[src/rtl/mmio_pkg.sv]
// mmio_pkg: register map, timer control bit positions and default base address
// shared by the GPIO/timer peripheral and its timer sub-block.
package mmio_pkg;
  localparam logic [31:0] DEFAULT_BASE = 32'hFFFF_0000;
  localparam logic [3:0] OFF_GPIO_OUT = 4'h0;
  localparam logic [3:0] OFF_GPIO_IN  = 4'h1;
  localparam logic [3:0] OFF_TMR_CTRL = 4'h2;
  localparam logic [3:0] OFF_TMR_CMP  = 4'h3;
  localparam logic [3:0] OFF_TMR_CNT  = 4'h4;
  localparam logic [3:0] OFF_TMR_STAT = 4'h5;
  localparam int CTRL_EN   = 0;
  localparam int CTRL_AUTO = 1;
  localparam int CTRL_IE   = 2;
  typedef enum logic {IDLE, RUN} tmr_state_t;
endpackage

[src/rtl/mmio_timer.sv]
// mmio_timer: compare timer with CTRL/CMP/CNT/STAT registers; EN is the FSM
// state itself, so RUN reads back as CTRL.EN=1.
module mmio_timer
  import mmio_pkg::*;
(
  input  logic        clk,
  input  logic        reset,
  input  logic        we,
  input  logic [3:0]  off,
  input  logic [31:0] wdata,
  output logic [31:0] rdata,
  output logic        irq
);
  tmr_state_t state, state_n;
  logic auto_r, ie, match, hit;
  logic [31:0] cmp, cnt, cnt_n;
  logic we_ctrl, we_cmp, we_cnt, we_stat;
  assign we_ctrl = we && off == OFF_TMR_CTRL;
  assign we_cmp  = we && off == OFF_TMR_CMP;
  assign we_cnt  = we && off == OFF_TMR_CNT;
  assign we_stat = we && off == OFF_TMR_STAT;
  assign hit     = state == RUN && cnt == cmp;
  always_ff @(posedge clk or negedge reset)
    if (!reset) state <= IDLE;
    else state <= state_n;
  always_comb
    state_n = we_ctrl ? (wdata[CTRL_EN] ? RUN : IDLE) : (hit && !auto_r) ? IDLE : state;
  // CPU writes to CNT beat the timer update; a match set beats write-1-to-clear
  always_comb begin
    cnt_n = we_cnt ? wdata : (state == RUN && !hit) ? cnt + 32'd1 : (hit && auto_r) ? '0 : cnt;
    irq   = match & ie;
    rdata = off == OFF_TMR_CTRL ? {29'b0, ie, auto_r, state == RUN} :
            off == OFF_TMR_CMP  ? cmp :
            off == OFF_TMR_CNT  ? cnt :
            off == OFF_TMR_STAT ? {31'b0, match} : '0;
  end
  always_ff @(posedge clk or negedge reset)
    if (!reset) begin
      auto_r <= 1'b0;
      ie     <= 1'b0;
      cmp    <= '0;
      cnt    <= '0;
      match  <= 1'b0;
    end else begin
      if (we_ctrl) begin
        auto_r <= wdata[CTRL_AUTO];
        ie     <= wdata[CTRL_IE];
      end
      if (we_cmp) cmp <= wdata;
      cnt   <= cnt_n;
      match <= hit | (match & !(we_stat & wdata[0]));
    end
endmodule

[src/rtl/mmio_gpio_timer.sv]
// mmio_gpio_timer: 64-byte MMIO window with GPIO out/in registers and a compare
// timer that is built in only when MMIO_TIMER_EN is defined.
module mmio_gpio_timer
  import mmio_pkg::*;
#(
  parameter logic [31:0] BASE_ADDR = DEFAULT_BASE
) (
  input  logic        clk,
  input  logic        reset,
  input  logic        Write_Enable_i,
  input  logic [31:0] Address_i,
  input  logic [31:0] Write_Data,
  output logic [31:0] Read_Data,
  output logic        Sel_o,
  input  logic [7:0]  GPIO_i,
  output logic [7:0]  GPIO_o,
  output logic        Irq_o
);
  logic [3:0] off;
  logic we, unused;
  logic [7:0] gpio_out, sync1, sync2;
  logic [31:0] tmr_rdata;
  assign Sel_o  = Address_i[31:6] == BASE_ADDR[31:6];
  assign off    = Address_i[5:2];
  assign we     = Write_Enable_i & Sel_o;
  assign GPIO_o = gpio_out;
  always_ff @(posedge clk or negedge reset)
    if (!reset) begin
      gpio_out <= '0;
      sync1    <= '0;
      sync2    <= '0;
    end else begin
      if (we && off == OFF_GPIO_OUT) gpio_out <= Write_Data[7:0];
      sync1 <= GPIO_i;
      sync2 <= sync1;
    end
`ifdef MMIO_TIMER_EN
  mmio_timer u_timer (
    .clk   (clk),
    .reset (reset),
    .we    (we),
    .off   (off),
    .wdata (Write_Data),
    .rdata (tmr_rdata),
    .irq   (Irq_o)
  );
  assign unused = ^Address_i[1:0];
`else
  assign tmr_rdata = '0;
  assign Irq_o     = 1'b0;
  assign unused    = ^{Address_i[1:0], Write_Data[31:8]};
`endif
  always_comb
    Read_Data = !Sel_o ? '0 :
                off == OFF_GPIO_OUT ? {24'b0, gpio_out} :
                off == OFF_GPIO_IN  ? {24'b0, sync2} : tmr_rdata;
endmodule

[config.mk]
export PLATFORM = ihp-sg13g2
export DESIGN_NAME = mmio_gpio_timer
export DESIGN_NICKNAME = d
export VERILOG_FILES = /design/src/rtl/mmio_pkg.sv /design/src/rtl/mmio_timer.sv /design/src/rtl/mmio_gpio_timer.sv
export SDC_FILE = /design/constraint.sdc
export NUM_CORES = 1
export LEC_CHECK = 0
export BUFFER_PORTS_ARGS = -buffer_cell sg13g2_buf_2
export CAP_MARGIN = 20
export CELL_PAD_IN_SITES_DETAIL_PLACEMENT = 0
export CELL_PAD_IN_SITES_GLOBAL_PLACEMENT = 2
export CORE_ASPECT_RATIO = 0.75
export CORE_UTILIZATION = 21
export CTS_BUF_LIST = sg13g2_buf_8
export CTS_CLUSTER_SIZE = 7
export DETAILED_ROUTE_END_ITERATION = 12
export PLACE_DENSITY = 0.79
export SLEW_MARGIN = 20
export SYNTH_ARGS = -nofsm -noshare
export SYNTH_HDL_FRONTEND = slang
export SYNTH_HIERARCHICAL = 1
export SYNTH_SLANG_ARGS = --single-unit
[constraint.sdc]
create_clock -name clk -period 1.3 [get_ports clk]
set_input_delay 0.13 -clock clk [delete_from_list [all_inputs] [get_ports clk]]
set_output_delay 0.13 -clock clk [all_outputs]
set_load 0.01 [all_outputs]
# Yosys cells after proc, flatten, opt, wreduce, memory -nomap -nowiden

Cells that the tools add are included.

Register bits: 24
Input bits: 75
Logic and storage cells: 11

Eq/ne operators: 2
Multiplexer cells: 3
Bitwise operators: 1
Reductions and logical operators: 2

Operators by type and width:

| kind                                                             | number |
|---|---|
| 26-bit == test (second input constant)                           | 1 |
| 8-bit two-way mux                                                | 3 |
| 4-bit by 1-bit == test with 1-bit output (second input constant) | 1 |
| 4-bit zero test                                                  | 1 |
| 1-bit AND                                                        | 1 |
| 1-bit logical AND                                                | 1 |

# Logic depth before layout (Yosys ltp)

Gate-level depths: netlist of the first run.

Word-level depth: 4
Depth in mapped cells: 6
Depth with buffers taken out: 5

# Worst setup path before layout of the first run

OpenSTA, ideal clock, no wires.

Path type: input to register
Start: input port Address_i[8]
End: register gpio_out[0], in the netlist GPIO_o[0]
Setup time: 122 ps
Arrival: 957 ps
Required time: 1,178 ps
Setup slack: 221 ps
Stages on the path: 6
Path buffers: 1
Cells stage by stage: or2_1 > nor4_2 > nand4_1 > buf_4 > nor2_2 > mux2_1

Longest elaborated chain between the ends: 3

RTL lines:

| element              | RTL line              | source |
|---|---|---|
| from (decl)          | mmio_gpio_timer.sv:11 | `input logic [31:0] Address_i,` |
| 26-bit == test       | mmio_gpio_timer.sv:23 | `assign Sel_o = Address_i[31:6] == BASE_ADDR[31:6];` |
| 1-bit AND            | mmio_gpio_timer.sv:25 | `assign we = Write_Enable_i & Sel_o;` |
| 1-bit logical AND    | mmio_gpio_timer.sv:33 | `if (we && off == OFF_GPIO_OUT) gpio_out <= Write_Data[7:0];` |
| to (signal assigned) | mmio_gpio_timer.sv:33 |  |
| to (decl)            | mmio_gpio_timer.sv:21 | `logic [7:0] gpio_out, sync1, sync2;` |

No other way between the ends.
A chain may end at the register's enable or synchronous reset.

# Worst setup path in the final report of the first run

Start: input port Address_i[8]
End: output port Read_Data[5]

Longest elaborated chain between the ends: 2

RTL lines:

| element           | RTL line              | source |
|---|---|---|
| 26-bit == test    | mmio_gpio_timer.sv:23 |  |
| 8-bit two-way mux | mmio_gpio_timer.sv:54 | `Read_Data = !Sel_o ? '0 :` |
| to (decl)         | mmio_gpio_timer.sv:13 | `output logic [31:0] Read_Data,` |

No other way between the ends.

==> results of run 1 <==
cell type report:
| cell class | count | area [um2] |
|---|---|---|
| Clock buffer | 5 | 118 |
| Fill cell | 605 | 6050 |
| Inverter | 2 | 10.9 |
| Multi-Input combinational cell | 43 | 523 |
| Sequential cell | 24 | 1180 |
| Tie cell | 25 | 181 |
| Timing Repair Buffer | 73 | 668 |
where the power goes:
part	internal [mW]	switching, mW
Clock	0.283	0.166
Combinational	0.0446	0.0461
Sequential	1.01	0.00272
sequential cells by signal, summed over array words and instances (netlist names):
signal	flops
sync1	8
GPIO_o	8
sync2	8
cell families after synthesis:
group,share of synthesized area
AND/OR/NAND/NOR,0.152
other,0.00380
multiplexers,0.0759
buffers and inverters,0.108
AO/OA/AOI/OAI,0.0454
flip-flops,0.615
through the flow:
stage	total power, mW	setup WS [ns]
floorplan	1.06	0.221
global placement	1.10	0.0895
detailed placement	1.11	0.0564
CTS	1.56	0.0547
global route	1.61	0.0273
finish	1.55	0.151
critical path: stages:
cell	delay (ns)
buf_2	0.06
or2_1	0.11
nor4_2	0.14
nand4_1	0.15
buf_2	0.13
buf_2	0.12
nor2_1	0.08
buf_2	0.10
layout by cell type (no fill, tap or decap):
cell	Yosys	layout
a22oi_1	8	8
nor4_1	1	1
dfrbpq_1	24	24
nor2_2	1	1
nor2_1	9	9
nand2b_2	1	1
inv_1	2	2
or2_1	1	1
buf_8	0	6
nand2_2	2	2
nand2_1	3	3
nor4_2	4	4
tielo	1	25
nand4_1	2	2
nand2b_1	3	3
mux2_1	8	8
buf_1	25	5
buf_2	0	67
repair_timing:
action | in CTS | in global routing
hold buffers | 0 | 0
gates resized for setup | 0 | 1
setup endpoints to repair | 0 | 2
setup buffers | 0 | 0
layer usage:
metal	vias to the layer above	wire length [um]
Metal1	454	-
Metal2	317	2400
Metal3	0	2390
Metal4	0	0
Metal5	-	0
worst max path at each step:
| stage | startpoint | endpoint | slack [ns] | cells after the start |
|---|---|---|---|---|
| final | Address_i[8] | Read_Data[5] | 0.15 | 8 |
| after global routing | Address_i[8] | Read_Data[5] | 0.03 | 8 |
| after CTS | Address_i[8] | Read_Data[5] | 0.05 | 8 |
| after detailed placement | Address_i[8] | Read_Data[5] | 0.06 | 8 |
| after global placement | Address_i[8] | Read_Data[7] | 0.09 | 8 |
| after floorplan | Address_i[8] | GPIO_o[0] | 0.22 | 6 |
==> impl_metrics.ini, run 1 <==
[synthesis]
yosys-top-cells-area = dfrbpq_1, buf_1, mux2_1
yosys_most_used_dff = dfrbpq_1
synthCells = 96
yosysWarnings = 3
yosysMostFrequentCell = buf_1
synth.top_cell.area_share = 0.615
seq_area_frac_synth = 0.615
synth-seq-cells = 24
syn_area_um2 = 1910
yosysUniqueCellTypes = 17
synthTopCellsByCount = buf_1, dfrbpq_1, nor2_1
yosysTopAreaCell = dfrbpq_1
syn_area_per_cell_um2 = 19.9

[layout]
area_delta_synth_final_pct = 39.9
num_antenna_cells = 0
fin_nets = 249
layout-drive-gt1-share = 0.471
final_core_util = 0.307
stdcell_count = 172
fin_area_um2 = 2680

[placement]
placed_area_um2 = 2560
dp_hpwl_um = 4120
globalplace.congestion = 0.560
port-buffer-count = 65
dp_cells = 167

[floorplan]
start_util = 0.219
pin_count = 117
core_area_um2 = 8730
row_count = 21
dieArea_um2 = 17100
die_y_um = 118
taps = 0
die_w_um = 145

[critical_path]
rr_endpoint = GPIO_o[2]
r2r_cells = 1
arrival_ns = 1.02
r2r_setup_slack_ns = 0.88
end_kind = output pin
r2r_start = GPIO_o[2]
critical_path.max_fanout = 6
crit_path_start_kind = input pin
critical_path_required_ns = 1.17
crit_type = input pin to output pin

[detailed_routing]
drtIter0Drc = 10
via_per_inst = 4.48
drc = 0
drt-pass1-iter-count = 3
vias = 771
antenna_left = 0
wirelength_um = 4790
wl_per_cell_um = 27.8

[timing]
fin_crit_sh = 0.883
maxSlewHeadroom = 0.919
timing.fmax_mhz = 871
rsz0062_at_grt = false
fanout_violations = 0
hold_violations = 0
period_minus_slack_ns = 1.15
finalSetupTns_ns = 0
slew_viol_final = 0
worstMarginPinSlew_ns = 0.202
hold_slack_ns = 0.0761
setup_violations = 0
worst_clock_skew_ns = 0.000250

[global_routing]
antenna_found_initial = 0
overflow = 0
grtUsagemetal3 = 0.0713
grt_usage = 0.0389
grt_pass1_wl_um = 7020
metal2_usage = 0.0861
grt_pass1_vias = 911
top_usage_layer = Metal2
grt_max_degree = 9
metal4_usage = 0

[worst_hold_path]
hp-start = GPIO_i[2]
hold_class = input pin to flip-flop
min_to = sync1[2]
holdPathStages = 1

[clock_network]
cts.clk_slew.worst_paths_ns = 0.03
ctsHtreeMaxLevel = 2
numCtsBuffers = 5
root_buffer = buf_8
cts.sink_count = 24
insertion_delay_ns = 0.14
clockBufferDepth = 2
cts_tree = done

[power_and_ir_drop]
vdd_drop_max_uv = 3340
total_leakage_power_nw = 388
power_density_nw_per_um2 = 579

[run]
drv_cap = 0

[status]
status = complete, no violations
No activity file was read; power rests on OpenSTA's default activity.
==> run 2, diff against run 1 <==
--- a/config.mk
+++ b/config.mk
@@ -9,7 +9,6 @@
 export CAP_MARGIN = 20
 export CELL_PAD_IN_SITES_DETAIL_PLACEMENT = 0
 export CELL_PAD_IN_SITES_GLOBAL_PLACEMENT = 2
-export CORE_ASPECT_RATIO = 0.75
 export CORE_UTILIZATION = 21
 export CTS_BUF_LIST = sg13g2_buf_8
 export CTS_CLUSTER_SIZE = 7
==> impl_metrics.ini, run 2 (synthesis results as in run 1) <==
[detailed_routing]
wirelength_um = 4650
antenna_left = 0
drtIter0Drc = 34
drt-pass1-iter-count = 2
drc = 0
via_per_inst = 4.56
vias = 784
wl_per_cell_um = 27.1

[power_and_ir_drop]
p_seq_frac = 0.654
power_density_nw_per_um2 = 578
p_sw_uw = 209
total_leakage_power_nw = 383
vdd_drop_max_uv = 4210
pwr-share-comb = 0.059
swShare = 0.136
intPower_mw = 1.33
pwr-share-clk = 0.288

[global_routing]
grt_max_degree = 9
grt_pass1_wl_um = 6780
grt_pass1_vias = 921
antenna_found_initial = 0
overflow = 0
grt_usage = 0.0370

[critical_path]
r2r_cells = 1
arrival_ns = 1.06
end_kind = output pin
r2r_setup_slack_ns = 0.87
critical_path.max_fanout = 6
crit_path_start_kind = input pin
critical_path_required_ns = 1.17
crit_type = input pin to output pin

[floorplan]
die_y_um = 130
start_util = 0.222
dieArea_um2 = 17000
core_area_um2 = 8620
die_w_um = 130
pin_count = 117
taps = 0
row_count = 24

[layout]
final_common_cell = buf_2
layout-drive-gt1-share = 0.459
area_delta_synth_final_pct = 39.8
stdcell_count = 172
num_antenna_cells = 0
final_cell_mix = buf_2, tielo, dfrbpq_1
num-fill-cells = 584
multi_input_area_um2 = 523
fin_nets = 249
ff_latch_area_um2 = 1180
fin_area_um2 = 2670
final_core_util = 0.310

[clock_network]
ctsHtreeMaxLevel = 2
root_buffer = buf_8
numCtsBuffers = 5
clockBufferDepth = 2
hold_buffers = 0
cts.sink_count = 24
ctsResizeCount = 0
cts_tree = done
cts_setup_buffers = 0
insertion_delay_ns = 0.14
cts.clk_slew.worst_paths_ns = 0.03

[status]
status = complete, no violations

[timing]
worst_clock_skew_ns = 0.00127
hold_violations = 0
maxSlewHeadroom = 0.904
worstMarginPinSlew_ns = 0.241
setup_violations = 0
period_minus_slack_ns = 1.19
finalSetupTns_ns = 0
rsz0062_at_grt = false
fanout_violations = 0
slew_viol_final = 0
fin_crit_sh = 0.918
timing.fmax_mhz = 838

[worst_hold_path]
holdPathStages = 1
hold_class = input pin to flip-flop

[run]
drv_cap = 0

[placement]
dp_cells = 167
dp_hpwl_um = 4080
placed_area_um2 = 2550
port-buffer-count = 65
globalplace.congestion = 0.578
==> run 2: critical path, cell delays in order <==
cell and delay (ns):
buf_2 0.06, nand2b_1 0.09, nor4_2 0.17, nand4_1 0.23, buf_1 0.19, nor2_1 0.10
buf_2 0.10
==> run 2: path summary, 6_finish.rpt <==
kind	from	to
worst max-delay path	Address_i[14]	Read_Data[4]
worst min-delay path	GPIO_i[5]	sync1[5]
worst max register to register	GPIO_o[3]	GPIO_o[3]
worst min register to register	sync1[2]	sync2[2]
max in group asynchronous	reset	sync1[1]
min in group asynchronous	reset	sync2[2]
==> run 2: power groups by stage <==
stage | Sequential, mW | Clock, mW | Combinational, mW
floorplan | 1.02 | 0 | 0.0407
global placement | 1.02 | 0 | 0.0864
detailed placement | 1.02 | 0 | 0.0879
CTS | 1.01 | 0.457 | 0.0880
global route | 1.01 | 0.482 | 0.101
finish | 1.01 | 0.444 | 0.0903
==> run 2: area by class of cell <==
| class | instances | area share |
|---|---|---|
| repair buffers | 73 | 0.248 |
| tie cells | 25 | 0.0679 |
| clock buffers | 5 | 0.0441 |
| flip-flops and latches | 24 | 0.440 |
| multi-input cells | 43 | 0.196 |
| inverters | 2 | 0.00407 |
==> run 2: metal layers <==
layer | vias up | wire [um] | global-route usage
Metal1 | 449 | - | -
Metal2 | 333 | 2280 | 0.0852
Metal3 | 2 | 2360 | 0.0651
Metal4 | 0 | 19 | 0
Metal5 | - | 0 | 0
==> run 2: metrics by stage <==
| stage | total power [mW] | setup WS (ns) | hold WS [ns] |
|---|---|---|---|
| CTS | 1.55 | 0.0926 | 0.0738 |
| global route | 1.59 | 0.00902 | 0.0686 |
| global placement | 1.10 | 0.0846 | 0.184 |
| detailed placement | 1.11 | 0.100 | 0.184 |
| finish | 1.54 | 0.106 | 0.0794 |
| floorplan | 1.06 | 0.221 | 0.162 |
==> run 3, diff against run 2 <==
--- a/config.mk
+++ b/config.mk
@@ -6,10 +6,9 @@
 export NUM_CORES = 1
 export LEC_CHECK = 0
 export BUFFER_PORTS_ARGS = -buffer_cell sg13g2_buf_2
-export CAP_MARGIN = 20
-export CELL_PAD_IN_SITES_DETAIL_PLACEMENT = 0
-export CELL_PAD_IN_SITES_GLOBAL_PLACEMENT = 2
-export CORE_UTILIZATION = 21
+export CELL_PAD_IN_SITES_DETAIL_PLACEMENT = 1
+export CELL_PAD_IN_SITES_GLOBAL_PLACEMENT = 1
+export CORE_UTILIZATION = 27
 export CTS_BUF_LIST = sg13g2_buf_8
 export CTS_CLUSTER_SIZE = 7
 export DETAILED_ROUTE_END_ITERATION = 12
==> impl_metrics.ini, run 3 (synthesis results as in run 1) <==
[layout]
num_antenna_cells = 0
final_common_cell = buf_2
stdcell_count = 173
final_cell_mix = buf_2, tielo, dfrbpq_1
layout-drive-gt1-share = 0.451
fin_nets = 250
final_core_util = 0.402
area_delta_synth_final_pct = 39.3

[detailed_routing]
antenna_left = 0
via_per_inst = 4.56
drtIter0Drc = 66
vias = 789
drt-pass1-iter-count = 4
wl_per_cell_um = 28.7
drc = 0
wirelength_um = 4970

[clock_network]
clockBufferDepth = 2
root_buffer = buf_8
insertion_delay_ns = 0.14
cts_setup_buffers = 0
numCtsBuffers = 5
hold_buffers = 0
cts.sink_count = 24
ctsHtreeMaxLevel = 2
ctsResizeCount = 0
cts_tree = done
cts.clk_slew.worst_paths_ns = 0.03

[floorplan]
die_w_um = 119
start_util = 0.288
taps = 0
core_area_um2 = 6630
die_y_um = 119
row_count = 21
pin_count = 117
dieArea_um2 = 14200

[timing]
hold_violations = 0
setup_violations = 0
maxSlewHeadroom = 0.909
rsz0062_at_grt = false
finalSetupTns_ns = 0
fanout_violations = 0
fin_crit_sh = 0.872
worst_clock_skew_ns = 0.00179
timing.fmax_mhz = 882
slew_viol_final = 0
period_minus_slack_ns = 1.13
worstMarginPinSlew_ns = 0.228

[global_routing]
grt_usage = 0.0488
grt_pass1_vias = 882
grt_max_degree = 9
overflow = 0
antenna_found_initial = 0
grt_pass1_wl_um = 7150

[critical_path]
path_common_cell = buf_2
end_kind = output pin
arrival_ns = 1.00
crit_path_start_kind = input pin
crit_type = input pin to output pin
critical_path.max_fanout = 5
cp_slowest_cell = nand4_1
critical_path_required_ns = 1.17
path_cells = buf_2 -> or2_1 -> nor4_2 -> nand4_1 -> buf_1 -> nor2_1 -> buf_2
cp_slowest_stage_delay_ns = 0.23

[worst_hold_path]
hold_class = input pin to flip-flop

[power_and_ir_drop]
vdd_drop_max_uv = 4600
total_leakage_power_nw = 245
power_density_nw_per_um2 = 583

[placement]
port-buffer-count = 65
dp_hpwl_um = 4450
dp_cells = 168
globalplace.congestion = 0.549

[status]
status = complete, no violations

[run]
drv_cap = 0
run 3: final cells by class:
| class | count | area [um2] |
|---|---|---|
| Sequential cell | 24 | 1180 |
| Clock buffer | 5 | 118 |
| Multi-Input combinational cell | 43 | 523 |
| Inverter | 2 | 10.9 |
| Tie cell | 25 | 181 |
| Timing Repair Buffer | 74 | 655 |
| Fill cell | 486 | 3970 |
run 3: stage by stage:
step | power [mW] | worst slack, ns | area (um2) | hold slack, ns
6_report | 1.55 | 0.167 | 2660 | 0.0783
2_1_floorplan | 1.06 | 0.221 | 2090 | 0.162
3_3_place_gp | 1.10 | 0.0748 | 2550 | 0.185
5_1_grt | 1.61 | 0.0939 | 2660 | 0.0644
4_1_cts | 1.56 | 0.147 | 2660 | 0.0708
3_5_place_dp | 1.11 | 0.0605 | 2550 | 0.185
run 3: power breakdown:
part | total [mW] | switching [mW] | internal [mW]
sequential | 1.01 | 0.00294 | 1.01
combinational | 0.0922 | 0.0476 | 0.0446
clock | 0.450 | 0.167 | 0.283
total | 1.55 | 0.217 | 1.33
run 3: worst paths after layout:
path	from	to	slack, ns	cells past startpoint
min reg2reg	sync1[0]	sync2[0]	0.19	0
max	Address_i[8]	Read_Data[4]	0.17	7
min in group asynchronous	reset	sync1[4]	0.22	1
min	GPIO_i[2]	sync1[2]	0.08	1
max reg2reg	GPIO_o[4]	GPIO_o[4]	0.87	1
max in group asynchronous	reset	GPIO_o[4]	0.78	2
run 3: critical path: cells and delay by family:
kind | cells | cell delay [ns]
simple gates | 4 | 0.55
buf+inv | 3 | 0.33
run 3: per-layer routing:
metal   GRT usage  share of wire  routed length [um]  vias to the layer above
Metal1          -              -                   -                      456
Metal2      0.128           0.58                2890                      327
Metal3     0.0737           0.42                2070                        6
Metal4          0         0.0024                  12                        0
Metal5          0              0                   0                        -
